--- src/rtl/clk_div_cfg_pkg.sv ---
// Shared FSM encoding, ratio floor and counter sizing for the clk_div run-time ratio controller.
package clk_div_cfg_pkg;

  typedef enum logic [2:0] {
    ST_INIT,
    ST_IDLE,
    ST_WAIT_FALL,
    ST_GATE,
    ST_SETTLE,
    ST_RUN
  } cfg_state_t;

  localparam int MIN_DIV_RATIO      = 2;
  localparam int DEF_SETTLE_CYCLES  = 2;
  localparam int DEF_TIMEOUT_CYCLES = 64;

  // One counter serves both the settle hold and the edge-wait timeout.
  function automatic int cfg_cnt_width(input int settle_cycles, input int timeout_cycles);
    int max_cnt;
    max_cnt = (settle_cycles > timeout_cycles) ? settle_cycles : timeout_cycles;
    return (max_cnt < 2) ? 1 : $clog2(max_cnt + 1);
  endfunction

  localparam int CFG_CNT_W = cfg_cnt_width(DEF_SETTLE_CYCLES, DEF_TIMEOUT_CYCLES);

endpackage

--- src/rtl/clk_div_edge_det.sv ---
// Falling-edge detector for the divided clock sampled on the system clock.
// Zero-cycle pulse (registered history vs. live input); no backpressure.
module clk_div_edge_det (
  input  logic clk,
  input  logic reset,
  input  logic div_clk,
  output logic fall
);

  logic div_clk_q;

  always_ff @(posedge clk) begin
    if (reset) begin
      div_clk_q <= 1'b0;
    end else begin
      div_clk_q <= div_clk;
    end
  end

  assign fall = div_clk_q & ~div_clk;

endmodule

--- src/rtl/clk_div_cfg_ctrl.sv ---
// Glitch-free run-time ratio loader for clk_div: gate on a divided-clock fall, load, settle, re-enable.
// Accept->o_done = edge wait + 2 + SETTLE_CYCLES; o_req_ready low while busy; CLK_DIV_CFG_TIMEOUT_EN bounds the wait.
module clk_div_cfg_ctrl
  import clk_div_cfg_pkg::*;
#(
  parameter int DIV_VAL_WIDTH  = 4,
  parameter int DEFAULT_RATIO  = 2,
  parameter int SETTLE_CYCLES  = DEF_SETTLE_CYCLES,
  parameter int TIMEOUT_CYCLES = DEF_TIMEOUT_CYCLES
) (
  input  logic                     i_clk,
  input  logic                     i_reset,
  input  logic                     i_req_valid,
  input  logic [DIV_VAL_WIDTH-1:0] i_req_ratio,
  output logic                     o_req_ready,
  input  logic                     i_clk_div,
  output logic                     o_div_enable,
  output logic [DIV_VAL_WIDTH-1:0] o_div_ratio,
  output logic                     o_busy,
  output logic                     o_done,
  output logic                     o_err
`ifdef CLK_DIV_CFG_TIMEOUT_EN
  ,
  output logic                     o_timeout
`endif
);

  // Never narrower than the default build's counter.
  localparam int CNT_REQ = cfg_cnt_width(SETTLE_CYCLES, TIMEOUT_CYCLES);
  localparam int CNT_W   = (CNT_REQ > CFG_CNT_W) ? CNT_REQ : CFG_CNT_W;

  localparam logic [DIV_VAL_WIDTH-1:0] RATIO_RST   = DIV_VAL_WIDTH'(DEFAULT_RATIO);
  localparam logic [DIV_VAL_WIDTH-1:0] RATIO_MIN   = DIV_VAL_WIDTH'(MIN_DIV_RATIO);
  localparam logic [CNT_W-1:0]         SETTLE_LAST = CNT_W'(SETTLE_CYCLES - 1);
`ifdef CLK_DIV_CFG_TIMEOUT_EN
  localparam logic [CNT_W-1:0]         TIMEOUT_LAST = CNT_W'(TIMEOUT_CYCLES - 1);
`endif

  cfg_state_t               state;
  logic [DIV_VAL_WIDTH-1:0] held_ratio;
  logic [CNT_W-1:0]         cnt;
  logic                     clk_div_fall;
  logic                     req_accept;

  assign req_accept = i_req_valid & o_req_ready;

  clk_div_edge_det u_edge_det (
    .clk     (i_clk),
    .reset   (i_reset),
    .div_clk (i_clk_div),
    .fall    (clk_div_fall)
  );

  always_ff @(posedge i_clk) begin
    if (i_reset) begin
      state        <= ST_INIT;
      o_div_enable <= 1'b0;
      o_div_ratio  <= RATIO_RST;
      o_req_ready  <= 1'b0;
      o_busy       <= 1'b0;
      o_done       <= 1'b0;
      o_err        <= 1'b0;
      held_ratio   <= '0;
      cnt          <= '0;
`ifdef CLK_DIV_CFG_TIMEOUT_EN
      o_timeout    <= 1'b0;
`endif
    end else begin
      o_done <= 1'b0;
      o_err  <= 1'b0;
`ifdef CLK_DIV_CFG_TIMEOUT_EN
      o_timeout <= 1'b0;
`endif
      case (state)
        ST_INIT: begin
          state        <= ST_IDLE;
          o_div_enable <= 1'b1;
          o_req_ready  <= 1'b1;
        end
        ST_IDLE: begin
          if (req_accept) begin
            held_ratio <= i_req_ratio;
            if (i_req_ratio < RATIO_MIN) begin
              o_err <= 1'b1;
            end else if (i_req_ratio == o_div_ratio) begin
              o_done <= 1'b1;
            end else begin
              state       <= ST_WAIT_FALL;
              o_busy      <= 1'b1;
              o_req_ready <= 1'b0;
              cnt         <= '0;
            end
          end
        end
        ST_WAIT_FALL: begin
          if (clk_div_fall) begin
            state <= ST_GATE;
`ifdef CLK_DIV_CFG_TIMEOUT_EN
          end else if (cnt == TIMEOUT_LAST) begin
            state     <= ST_GATE;
            o_timeout <= 1'b1;
          end else begin
            cnt <= cnt + 1'b1;
`endif
          end
        end
        ST_GATE: begin
          // Divider output is low here, so stopping it cannot clip a high phase.
          o_div_enable <= 1'b0;
          o_div_ratio  <= held_ratio;
          cnt          <= '0;
          state        <= ST_SETTLE;
        end
        ST_SETTLE: begin
          if (cnt == SETTLE_LAST) begin
            state <= ST_RUN;
          end else begin
            cnt <= cnt + 1'b1;
          end
        end
        ST_RUN: begin
          o_div_enable <= 1'b1;
          o_done       <= 1'b1;
          o_busy       <= 1'b0;
          o_req_ready  <= 1'b1;
          state        <= ST_IDLE;
        end
        default: begin
          state <= ST_INIT;
        end
      endcase
    end
  end

endmodule

--- config.mk ---
export PLATFORM = asap7
export DESIGN_NAME = clk_div_cfg_ctrl
export DESIGN_NICKNAME = d
export VERILOG_FILES = /design/src/rtl/clk_div_cfg_pkg.sv /design/src/rtl/clk_div_edge_det.sv /design/src/rtl/clk_div_cfg_ctrl.sv
export SDC_FILE = /design/constraint.sdc
export NUM_CORES = 1
export LEC_CHECK = 0
export ABC_AREA = 1
export BUFFER_PORTS_ARGS = -buffer_cell BUFx2_ASAP7_75t_R
export CORE_MARGIN = 2
export CORE_UTILIZATION = 58
export CORNER = WC
export CTS_CLUSTER_DIAMETER = 40
export CTS_CLUSTER_SIZE = 10
export DETAILED_ROUTE_END_ITERATION = 7
export GPL_ROUTABILITY_DRIVEN = 0
export PLACE_DENSITY_LB_ADDON = 0.1
export SETUP_SLACK_MARGIN = 40.0
export SLEW_MARGIN = 20
export SYNTH_ARGS = -nofsm -noshare
export SYNTH_HDL_FRONTEND = slang
export SYNTH_SLANG_ARGS = --single-unit
export TNS_END_PERCENT = 50
--- constraint.sdc ---
# times in ps, capacitances in fF
create_clock -name i_clk -period 510 [get_ports i_clk]
set_input_delay 51 -clock i_clk [delete_from_list [all_inputs] [get_ports i_clk]]
set_output_delay 51 -clock i_clk [all_outputs]
set_load 1 [all_outputs]
==> results of run 1 <==
cells by family (layout without fill, tap and decap cells):
family | after synthesis | count (layout) | synth area share
flip-flops | 24 | 24 | 0.327
XOR/XNOR | 11 | 11 | 0.0825
buffers and inverters | 36 | 51 | 0.0982
AND/OR/NAND/NOR | 60 | 60 | 0.270
AO/OA/AOI/OAI | 44 | 44 | 0.222
worst paths after layout:
check / end / depth (start not counted) / slack [ps] / start
max: cnt[1]$_SDFFE_PP0P_ / 6 / 90 / state[1]$_SDFFE_PP0P_
max reg2reg: cnt[1]$_SDFFE_PP0P_ / 6 / 90 / state[1]$_SDFFE_PP0P_
min: held_ratio[1]$_SDFFE_PP0P_ / 2 / 12 / i_req_ratio[1]
min reg2reg: held_ratio[2]$_SDFFE_PP0P_ / 1 / 76 / held_ratio[2]$_SDFFE_PP0P_
per-layer routing:
| layer | GRT usage | vias up | part of all wire |
|---|---|---|---|
| M1 | - | 575 | - |
| M2 | 0.0912 | 688 | 0.39 |
| M3 | 0.0806 | 52 | 0.48 |
| M4 | 0.0189 | 16 | 0.073 |
| M5 | 0.0141 | 0 | 0.052 |
| M6 | 0 | 0 | 0 |
| M7 | 0 | - | 0 |
final cells by class:
class / instances / share of cell area
Tap cell: 42 / 0.0523
Inverter: 30 / 0.0591
Timing Repair Buffer: 17 / 0.0529
Sequential cell: 24 / 0.299
Clock buffer: 3 / 0.00933
Multi-Input combinational cell: 115 / 0.525
Clock inverter: 1 / 0.00311
per-stage QoR:
| step | util | area (µm²) | power, mW | setup slack [ps] |
|---|---|---|---|---|
| after CTS | 0.689 | 23.4 | 0.146 | 89.7 |
| after detailed placement | 0.679 | 23.1 | 0.128 | 95.2 |
| after floorplan | - | 21.4 | 0.122 | 121 |
| after global routing | 0.689 | 23.4 | 0.151 | 72.7 |
| after global placement | 0.679 | 23.1 | 0.127 | 108 |
| final | 0.689 | 23.4 | 0.145 | 90.2 |
repair_timing:
| action | CTS | global route |
|---|---|---|
| endpoints found under the hold margin | 1 | 0 |
| gates resized for setup | 0 | 0 |
| hold buffers | 1 | 0 |
cell usage in the layout, fill, tap and decap left out:
cell / instances
AND3x4: 1
OA211x2: 2
BUFx2: 20
AND2x4: 1
OA21x2: 6
DFFHQNx1: 24
NOR2x1: 18
INVx1: 26
AOI21x1: 16
XOR2x2: 7
OAI21x1: 8
NAND3x1: 3
AOI22x1: 1
AND3x1: 5
INVx2: 3
NOR3x1: 1
AND2x2: 4
NOR2x2: 1
AO21x1: 11
NAND2x1: 24
XNOR2x2: 4
OR2x2: 2
INVx3: 2
power by group through the flow:
stage / logic [mW] / clock network, mW / registers (mW)
6_report: 0.0622 / 0.0187 / 0.0639
5_1_grt: 0.0657 / 0.0206 / 0.0645
4_1_cts: 0.0629 / 0.0194 / 0.0640
3_5_place_dp: 0.0624 / 0 / 0.0659
3_3_place_gp: 0.0616 / 0 / 0.0655
2_1_floorplan: 0.0585 / 0 / 0.0634
state kept, by name (all words and copies together) (netlist names):
name and count:
cnt 7, held_ratio 4, o_div_ratio 4, state 3, o_busy 1, o_div_enable 1
o_done 1, o_err 1, o_req_ready 1, u_edge_det.div_clk_q 1
worst max-delay path, cell delays in order, from the launching register on:
cell and delay, ps:
DFFHQNx1 143, AND3x4 79, OAI21x1 35, NAND2x1 28, OAI21x1 53, AND2x4 51
NOR2x2 14
==> flow_summary.json, run 1 <==
{
  "status": "finished, final reports clean",
  "dpl.cell_count": 227,
  "synthToLayoutAreaGrowth_pct": 9.54,
  "drtIter0Drc": 34,
  "switching_share": 0.382,
  "routedWlPerCell_um": 1.42,
  "slew_headroom": 0.571,
  "antenna_left": 0,
  "drt-m2-wl_um": 129,
  "wl_m4_um": 24,
  "diodes": 0,
  "grt_util_all_layers": 0.0420,
  "power_frac_seq": 0.442,
  "synth_top_area_frac": 0.327,
  "required_ps": 570,
  "clock_skew_ps": 7.27,
  "die-area_um2": 101,
  "synth.distinct_cells": 26,
  "power_frac_comb": 0.429,
  "layout.nets": 199,
  "clk_path_buf_depth": 2,
  "synth-seq-area-share": 0.327,
  "post-cts-setup-buffers": 0,
  "grt_pass1_vias": 1277,
  "hold_slack_ps": 11.8,
  "grt_pass1_wl_um": 560,
  "ios": 17,
  "ir_worst_vdd_mv": 2.08,
  "ys_ff_latch": 24,
  "wirelength_um": 329,
  "synth_area_leaders": "DFFHQNx1 33%, NAND2x1 9.8%, AOI21x1 8.7%, NOR2x1 7.4%, INVx1 5.3%",
  "setup_tns_ps": 0,
  "cts_root_buf": "BUFx2",
  "hpwl_um": 275,
  "ys_warn_count": 1,
  "clockPowerShare": 0.129,
  "worst-path-max-fanout": 10,
  "clock_sinks": 24,
  "async_reset_ff_frac": 0,
  "rsz0062_at_grt": "no",
  "ys.flop_type": "DFFHQNx1",
  "critPathLaunchType": "flop",
  "multi_input_area_um2": 12.3,
  "synth_area_um2": 21.4,
  "period_share": 0.823,
  "io_buffers": 16,
  "max-cap-violations": 0,
  "fmax_mhz": 2380,
  "post_synth.cell_area_avg_um2": 0.122,
  "stdcell_count": 232,
  "synth_area_leader_cell": "DFFHQNx1",
  "gr-total-overflow": 0,
  "grt_max_degree": 19,
  "fillers": 183,
  "cts_tree": "done",
  "holdCritPathClass": "input port to flop",
  "tightest_slew_ps": 137,
  "cts_made_buffers": 3,
  "final_layout_size_suffix_gt1_frac": 0.279,
  "p_int_mw": 0.0892,
  "yosysMostFrequentCell": "INVx1",
  "setup_viol": 0,
  "min_period_ps": 420,
  "m3WireLength_um": 158,
  "die_y_um": 10.1,
  "cp.arrival_ps": 479,
  "register_area_um2": 7.00,
  "clock_latency_ps": 74,
  "hold_violations": 0,
  "die_x_um": 10.1,
  "crit_type": "flop to flop",
  "num_vias": 1331,
  "power_switching_mw": 0.0553,
  "ys_top_cells_by_count": "26 x INVx1, 24 x DFFHQNx1, 24 x NAND2x1, 18 x NOR2x1, 16 x AOI21x1",
  "ctsHtreeMaxLevel": 1,
  "leakagePower_nw": 275,
  "start_util": 0.629,
  "netlist_instances": 175,
  "via_per_inst": 5.74,
  "drc": 0,
  "first_pass_iters": 2,
  "slew_viol_final": 0,
  "core_area_um2": 34.0,
  "path_clk_slew_ps": 63,
  "synth_fp_nets": 183,
  "cp-end-kind": "flop",
  "rows": 21,
  "powerDensity_nw_per_um2": 6180
}
(Power assumes the default switching activity.)
==> inputs of run 2 (changes only) <==
Clock period 510 ps to 419 ps, I/O delays scaled along.
==> run 2 against run 1 <==
  * Sequential cell count unchanged
  * Wire length grew 7.6%
  * Core utilization grew 3.0 points
  * Largest power group is now combinational logic
==> flow_summary.json, run 2 (same netlist as run 1, synthesis figures left out) <==
{
  "regMostFlops": "cnt",
  "hpwl_um": 269,
  "min_period_ps": 366,
  "tightest_slew_ps": 135,
  "slowest_stage": "DFFHQNx1",
  "fillers": 187,
  "layout.nets": 212,
  "setup_viol": 0,
  "slew_viol_final": 0,
  "start_util": 0.629,
  "cp-end-kind": "flop",
  "grt_pass1_vias": 1402,
  "grtUsagem2": 0.0935,
  "final_cell_mix": "31 x BUFx2, 26 x INVx1, 24 x NAND2x1, 24 x DFFHQNx1, 18 x NOR2x1",
  "drtIter0Drc": 8,
  "busiest_layer": "M2",
  "gr-total-overflow": 0,
  "cp.arrival_ps": 443,
  "cts_tree": "done",
  "use_m4": 0.0149,
  "required_ps": 496,
  "ctsHtreeMaxLevel": 1,
  "clock_sinks": 24,
  "placed_cell_area_um2": 23.6,
  "fmax_mhz": 2730,
  "diodes": 0,
  "slew_headroom": 0.580,
  "antenna_left": 0,
  "grt_util_all_layers": 0.0441,
  "first_pass_iters": 2,
  "worst-path-max-fanout": 8,
  "clock_latency_ps": 75,
  "die-area_um2": 101,
  "max-cap-violations": 0,
  "cts_made_buffers": 3,
  "cts_root_buf": "BUFx2",
  "crit_type": "flop to flop",
  "rsz0062_at_grt": "no",
  "core_area_um2": 34.0,
  "m3_usage": 0.0871,
  "holdCritPathClass": "input port to flop",
  "drc": 0,
  "critPathTopFamily": "simple AND/OR/NAND/NOR gates",
  "die_y_um": 10.1,
  "final_common_cell": "BUFx2",
  "grt_max_degree": 18,
  "via_per_inst": 5.84,
  "postLayoutCellArea_um2": 24.5,
  "setup_tns_ps": 0,
  "clock_skew_ps": 8.33,
  "io_buffers": 16,
  "critPathLaunchType": "flop",
  "routedWlPerCell_um": 1.44,
  "final_layout_size_suffix_gt1_frac": 0.325,
  "clk_path_buf_depth": 2,
  "period_share": 0.874,
  "leakagePower_nw": 296,
  "slowest_delay_ps": 123,
  "hold_violations": 0,
  "rows": 21,
  "status": "finished, final reports clean",
  "wirelength_um": 354,
  "ir_worst_vdd_mv": 2.81,
  "num_vias": 1431,
  "largest_register_ffs": 7,
  "critPathBufInv": 1,
  "largest_registers": "cnt x7, held_ratio x4, o_div_ratio x4",
  "synthToLayoutAreaGrowth_pct": 14.4,
  "ios": 17,
  "powerDensity_nw_per_um2": 7580,
  "path_cells": "NAND3x1, NOR2x1, INVx2, NAND2x1, OA211x2",
  "path_clk_slew_ps": 64,
  "die_x_um": 10.1,
  "grt_pass1_wl_um": 589
}
-- run 2: cell type report --
cell class | instances | area (µm²) | area share
multi-input combinational | 115 | 12.3 | 0.502
tap | 42 | 1.22 | 0.0501
clock buffer | 3 | 0.219 | 0.00894
inverter | 30 | 1.39 | 0.0566
timing repair buffer | 30 | 2.27 | 0.0930
clock inverter | 1 | 0.0729 | 0.00298
sequential | 24 | 7.00 | 0.286
-- run 2: worst reg2reg max path: stages (launching register included) --
cell and delay [ps]:
DFFHQNx1 123, NAND3x1 65, NOR2x1 65, INVx2 44, NAND2x1 18, OA211x2 55
-- run 2: power by group --
group	internal [mW]	total, mW	switching, mW
Combinational	0.0405	0.0870	0.0463
Clock	0.00669	0.0233	0.0166
Sequential	0.0679	0.0751	0.00706
Total	0.115	0.185	0.0699
-- run 2: worst paths after layout --
path / startpoint / end / slack (ps) / cells past startpoint
min reg2reg: held_ratio[3]$_SDFFE_PP0P_ / held_ratio[3]$_SDFFE_PP0P_ / 75 / 1
max: state[2]$_SDFFE_PP0P_ / held_ratio[0]$_SDFFE_PP0P_ / 53 / 5
max reg2reg: state[2]$_SDFFE_PP0P_ / held_ratio[0]$_SDFFE_PP0P_ / 53 / 5
min: i_clk_div / u_edge_det.div_clk_q$_SDFF_PP0_ / 11 / 4
-- run 2: stage by stage --
stage	setup WS, ps	cells	hold slack, ps	power, mW	util
after floorplan	30.4	175	45.3	0.148	-
after global placement	47.3	234	74.7	0.159	0.694
after detailed placement	40.1	234	75.8	0.160	0.694
after CTS	40.7	244	0.779	0.184	0.716
after global routing	40.4	245	7.73	0.192	0.720
final	52.6	245	10.8	0.185	0.720
-- run 2: routing by layer --
layer  wire, µm  share of wire
M7            0              0
M6            0              0
M5           17          0.048
M4           26          0.073
M3          171           0.48
M2          138           0.39
-- run 2: repair_timing --
action / 4_1_cts / 5_1_grt
hold buffers: 1 / 1
endpoints found under the hold margin: 1 / 1
setup endpoints to repair: 6 / 6
setup buffers: 5 / 0
resized for setup: 0 / 2
==> inputs of run 3 (changes only) <==
Settings changed: CORE_UTILIZATION 58 to 60.
Clock period 419 ps to 450 ps, I/O delays scaled along.
==> run 3 against run 2 <==
  * First-iteration DRC count grew to 4.0 times the previous value
  * Worst hold slack better by 5.6 ps
  * Non-clock buffer count is 8 lower
  * Via count is 4.1% lower
  * Combinational power is 13% lower
  * Wire length is 6.2% lower
  * Clock-buffer cell count is 1 higher
  * Fmax is 6.4% lower
  * Clock power is 2% lower
  * Sequential cell count stayed put
  * Power is 8.6% lower
  * Highest routed layer unchanged
==> flow_summary.json, run 3 (same netlist as run 1, synthesis figures left out) <==
{
  "hold_path_end": "u_edge_det.div_clk_q$_SDFF_PP0_",
  "rows": 21,
  "critPathLaunchType": "flop",
  "regMostFlops": "cnt",
  "core_area_um2": 33.4,
  "r2r-start": "state[0]$_SDFFE_PP0P_",
  "slew_viol_final": 0,
  "final_common_cell": "INVx1",
  "gr-total-overflow": 0,
  "worst-path-max-fanout": 6,
  "reg2reg_to": "state[1]$_SDFFE_PP0P_",
  "crit_type": "flop to flop",
  "path_clk_slew_ps": 60,
  "holdCritPathClass": "input port to flop",
  "fin_ws_ps": 58.5,
  "grt_pass1_vias": 1363,
  "cp-end-kind": "flop",
  "hold_slack_ps": 16.4,
  "diodes": 0,
  "hold_depth": 4,
  "first_pass_iters": 2,
  "final_layout_size_suffix_gt1_frac": 0.297,
  "die_y_um": 9.97,
  "num_vias": 1372,
  "dpl.cell_count": 228,
  "slew_headroom": 0.570,
  "max-cap-violations": 0,
  "clk_path_buf_depth": 2,
  "fmax_mhz": 2550,
  "ios": 17,
  "ir_worst_vdd_mv": 4.87,
  "rsz0062_at_grt": "no",
  "multi_input_area_um2": 12.3,
  "drtIter0Drc": 32,
  "required_ps": 503,
  "cts_tree": "done",
  "ctsResizeCount": 0,
  "cp.arrival_ps": 444,
  "grt_max_degree": 19,
  "pre_cts_ws_ps": 44.0,
  "final_cell_mix": "26 x INVx1, 24 x NAND2x1, 24 x DFFHQNx1, 22 x BUFx2, 18 x NOR2x1",
  "grt_util_all_layers": 0.0432,
  "routedWlPerCell_um": 1.40,
  "grt_pass1_wl_um": 575,
  "clock_latency_ps": 72,
  "io_buffers": 16,
  "antenna_left": 0,
  "clock_skew_ps": 7.15,
  "fillers": 176,
  "leakagePower_nw": 286,
  "period_share": 0.870,
  "setup_tns_ps": 0,
  "die_x_um": 9.97,
  "register_area_um2": 7.00,
  "cts_root_buf": "BUFx2",
  "via_per_inst": 5.79,
  "cts_made_buffers": 3,
  "rrSetupSlack_ps": 58,
  "worstHoldStart": "i_clk_div",
  "powerDensity_nw_per_um2": 7080,
  "layout.nets": 204,
  "synthToLayoutAreaGrowth_pct": 11.9,
  "die-area_um2": 99.4,
  "clock_sinks": 24,
  "stdcell_count": 237,
  "tightest_slew_ps": 138,
  "status": "finished, final reports clean",
  "hpwl_um": 267,
  "hold_violations": 0,
  "largest_register_ffs": 7,
  "ctsHtreeMaxLevel": 1,
  "min_period_ps": 392,
  "drc": 0,
  "largest_registers": "cnt x7, held_ratio x4, o_div_ratio x4",
  "wirelength_um": 332,
  "p_total_mw": 0.169,
  "setup_viol": 0,
  "start_util": 0.641,
  "reg2reg_depth": 8
}
==> run 3: through the flow <==
step	instance area (µm²)	util
6_report	23.9	0.717
5_1_grt	23.9	0.717
4_1_cts	23.6	0.709
3_5_place_dp	23.2	0.694
3_3_place_gp	23.2	0.694
2_1_floorplan	21.4	-
==> run 3: worst max-delay path by stage <==
stage	startpoint	to	slack [ps]	depth (start not counted)
final	state[0]$_SDFFE_PP0P_	state[1]$_SDFFE_PP0P_	58	8
after global routing	state[0]$_SDFFE_PP0P_	state[1]$_SDFFE_PP0P_	48	8
after CTS	state[1]$_SDFFE_PP0P_	cnt[1]$_SDFFE_PP0P_	59	6
after detailed placement	state[2]$_SDFFE_PP0P_	cnt[1]$_SDFFE_PP0P_	44	7
after global placement	state[2]$_SDFFE_PP0P_	cnt[1]$_SDFFE_PP0P_	55	7
after floorplan	state[2]$_SDFFE_PP0P_	cnt[1]$_SDFFE_PP0P_	61	8
==> run 3: worst max-delay path: stages, from the launching register on <==
cell,delay (ps)
DFFHQNx1,109
INVx2,42
NAND2x1,36
NOR2x1,49
NAND2x1,26
NAND2x1,23
NOR2x1,29
AO21x1,41
NOR2x1,16
==> run 3: metal layers <==
metal	global-route usage	vias to the layer above	routed length (µm)
M1	-	585	-
M2	0.0859	722	124
M3	0.0880	49	168
M4	0.0175	16	24
M5	0.0186	0	15
M6	0	0	0
M7	0	-	0
==> run 3: final cells by class <==
cell class                      instances  share of cell area
Multi-Input combinational cell        115               0.513
Sequential cell                        24               0.292
Timing Repair Buffer                   22              0.0713
Inverter                               30              0.0579
Tap cell                               42              0.0512
Clock buffer                            4              0.0140
==> run 3: what timing repair did <==
item | 4_1_cts | 5_1_grt
hold buffers | 1 | 1
hold endpoints to repair | 1 | 1
setup endpoints to repair | 1 | 1
setup buffers | 1 | 2
==> run 3: power by group <==
group	internal, mW	total (mW)	switching [mW]
Sequential	0.0632	0.0711	0.00777
Combinational	0.0348	0.0755	0.0405
Clock	0.00854	0.0229	0.0144
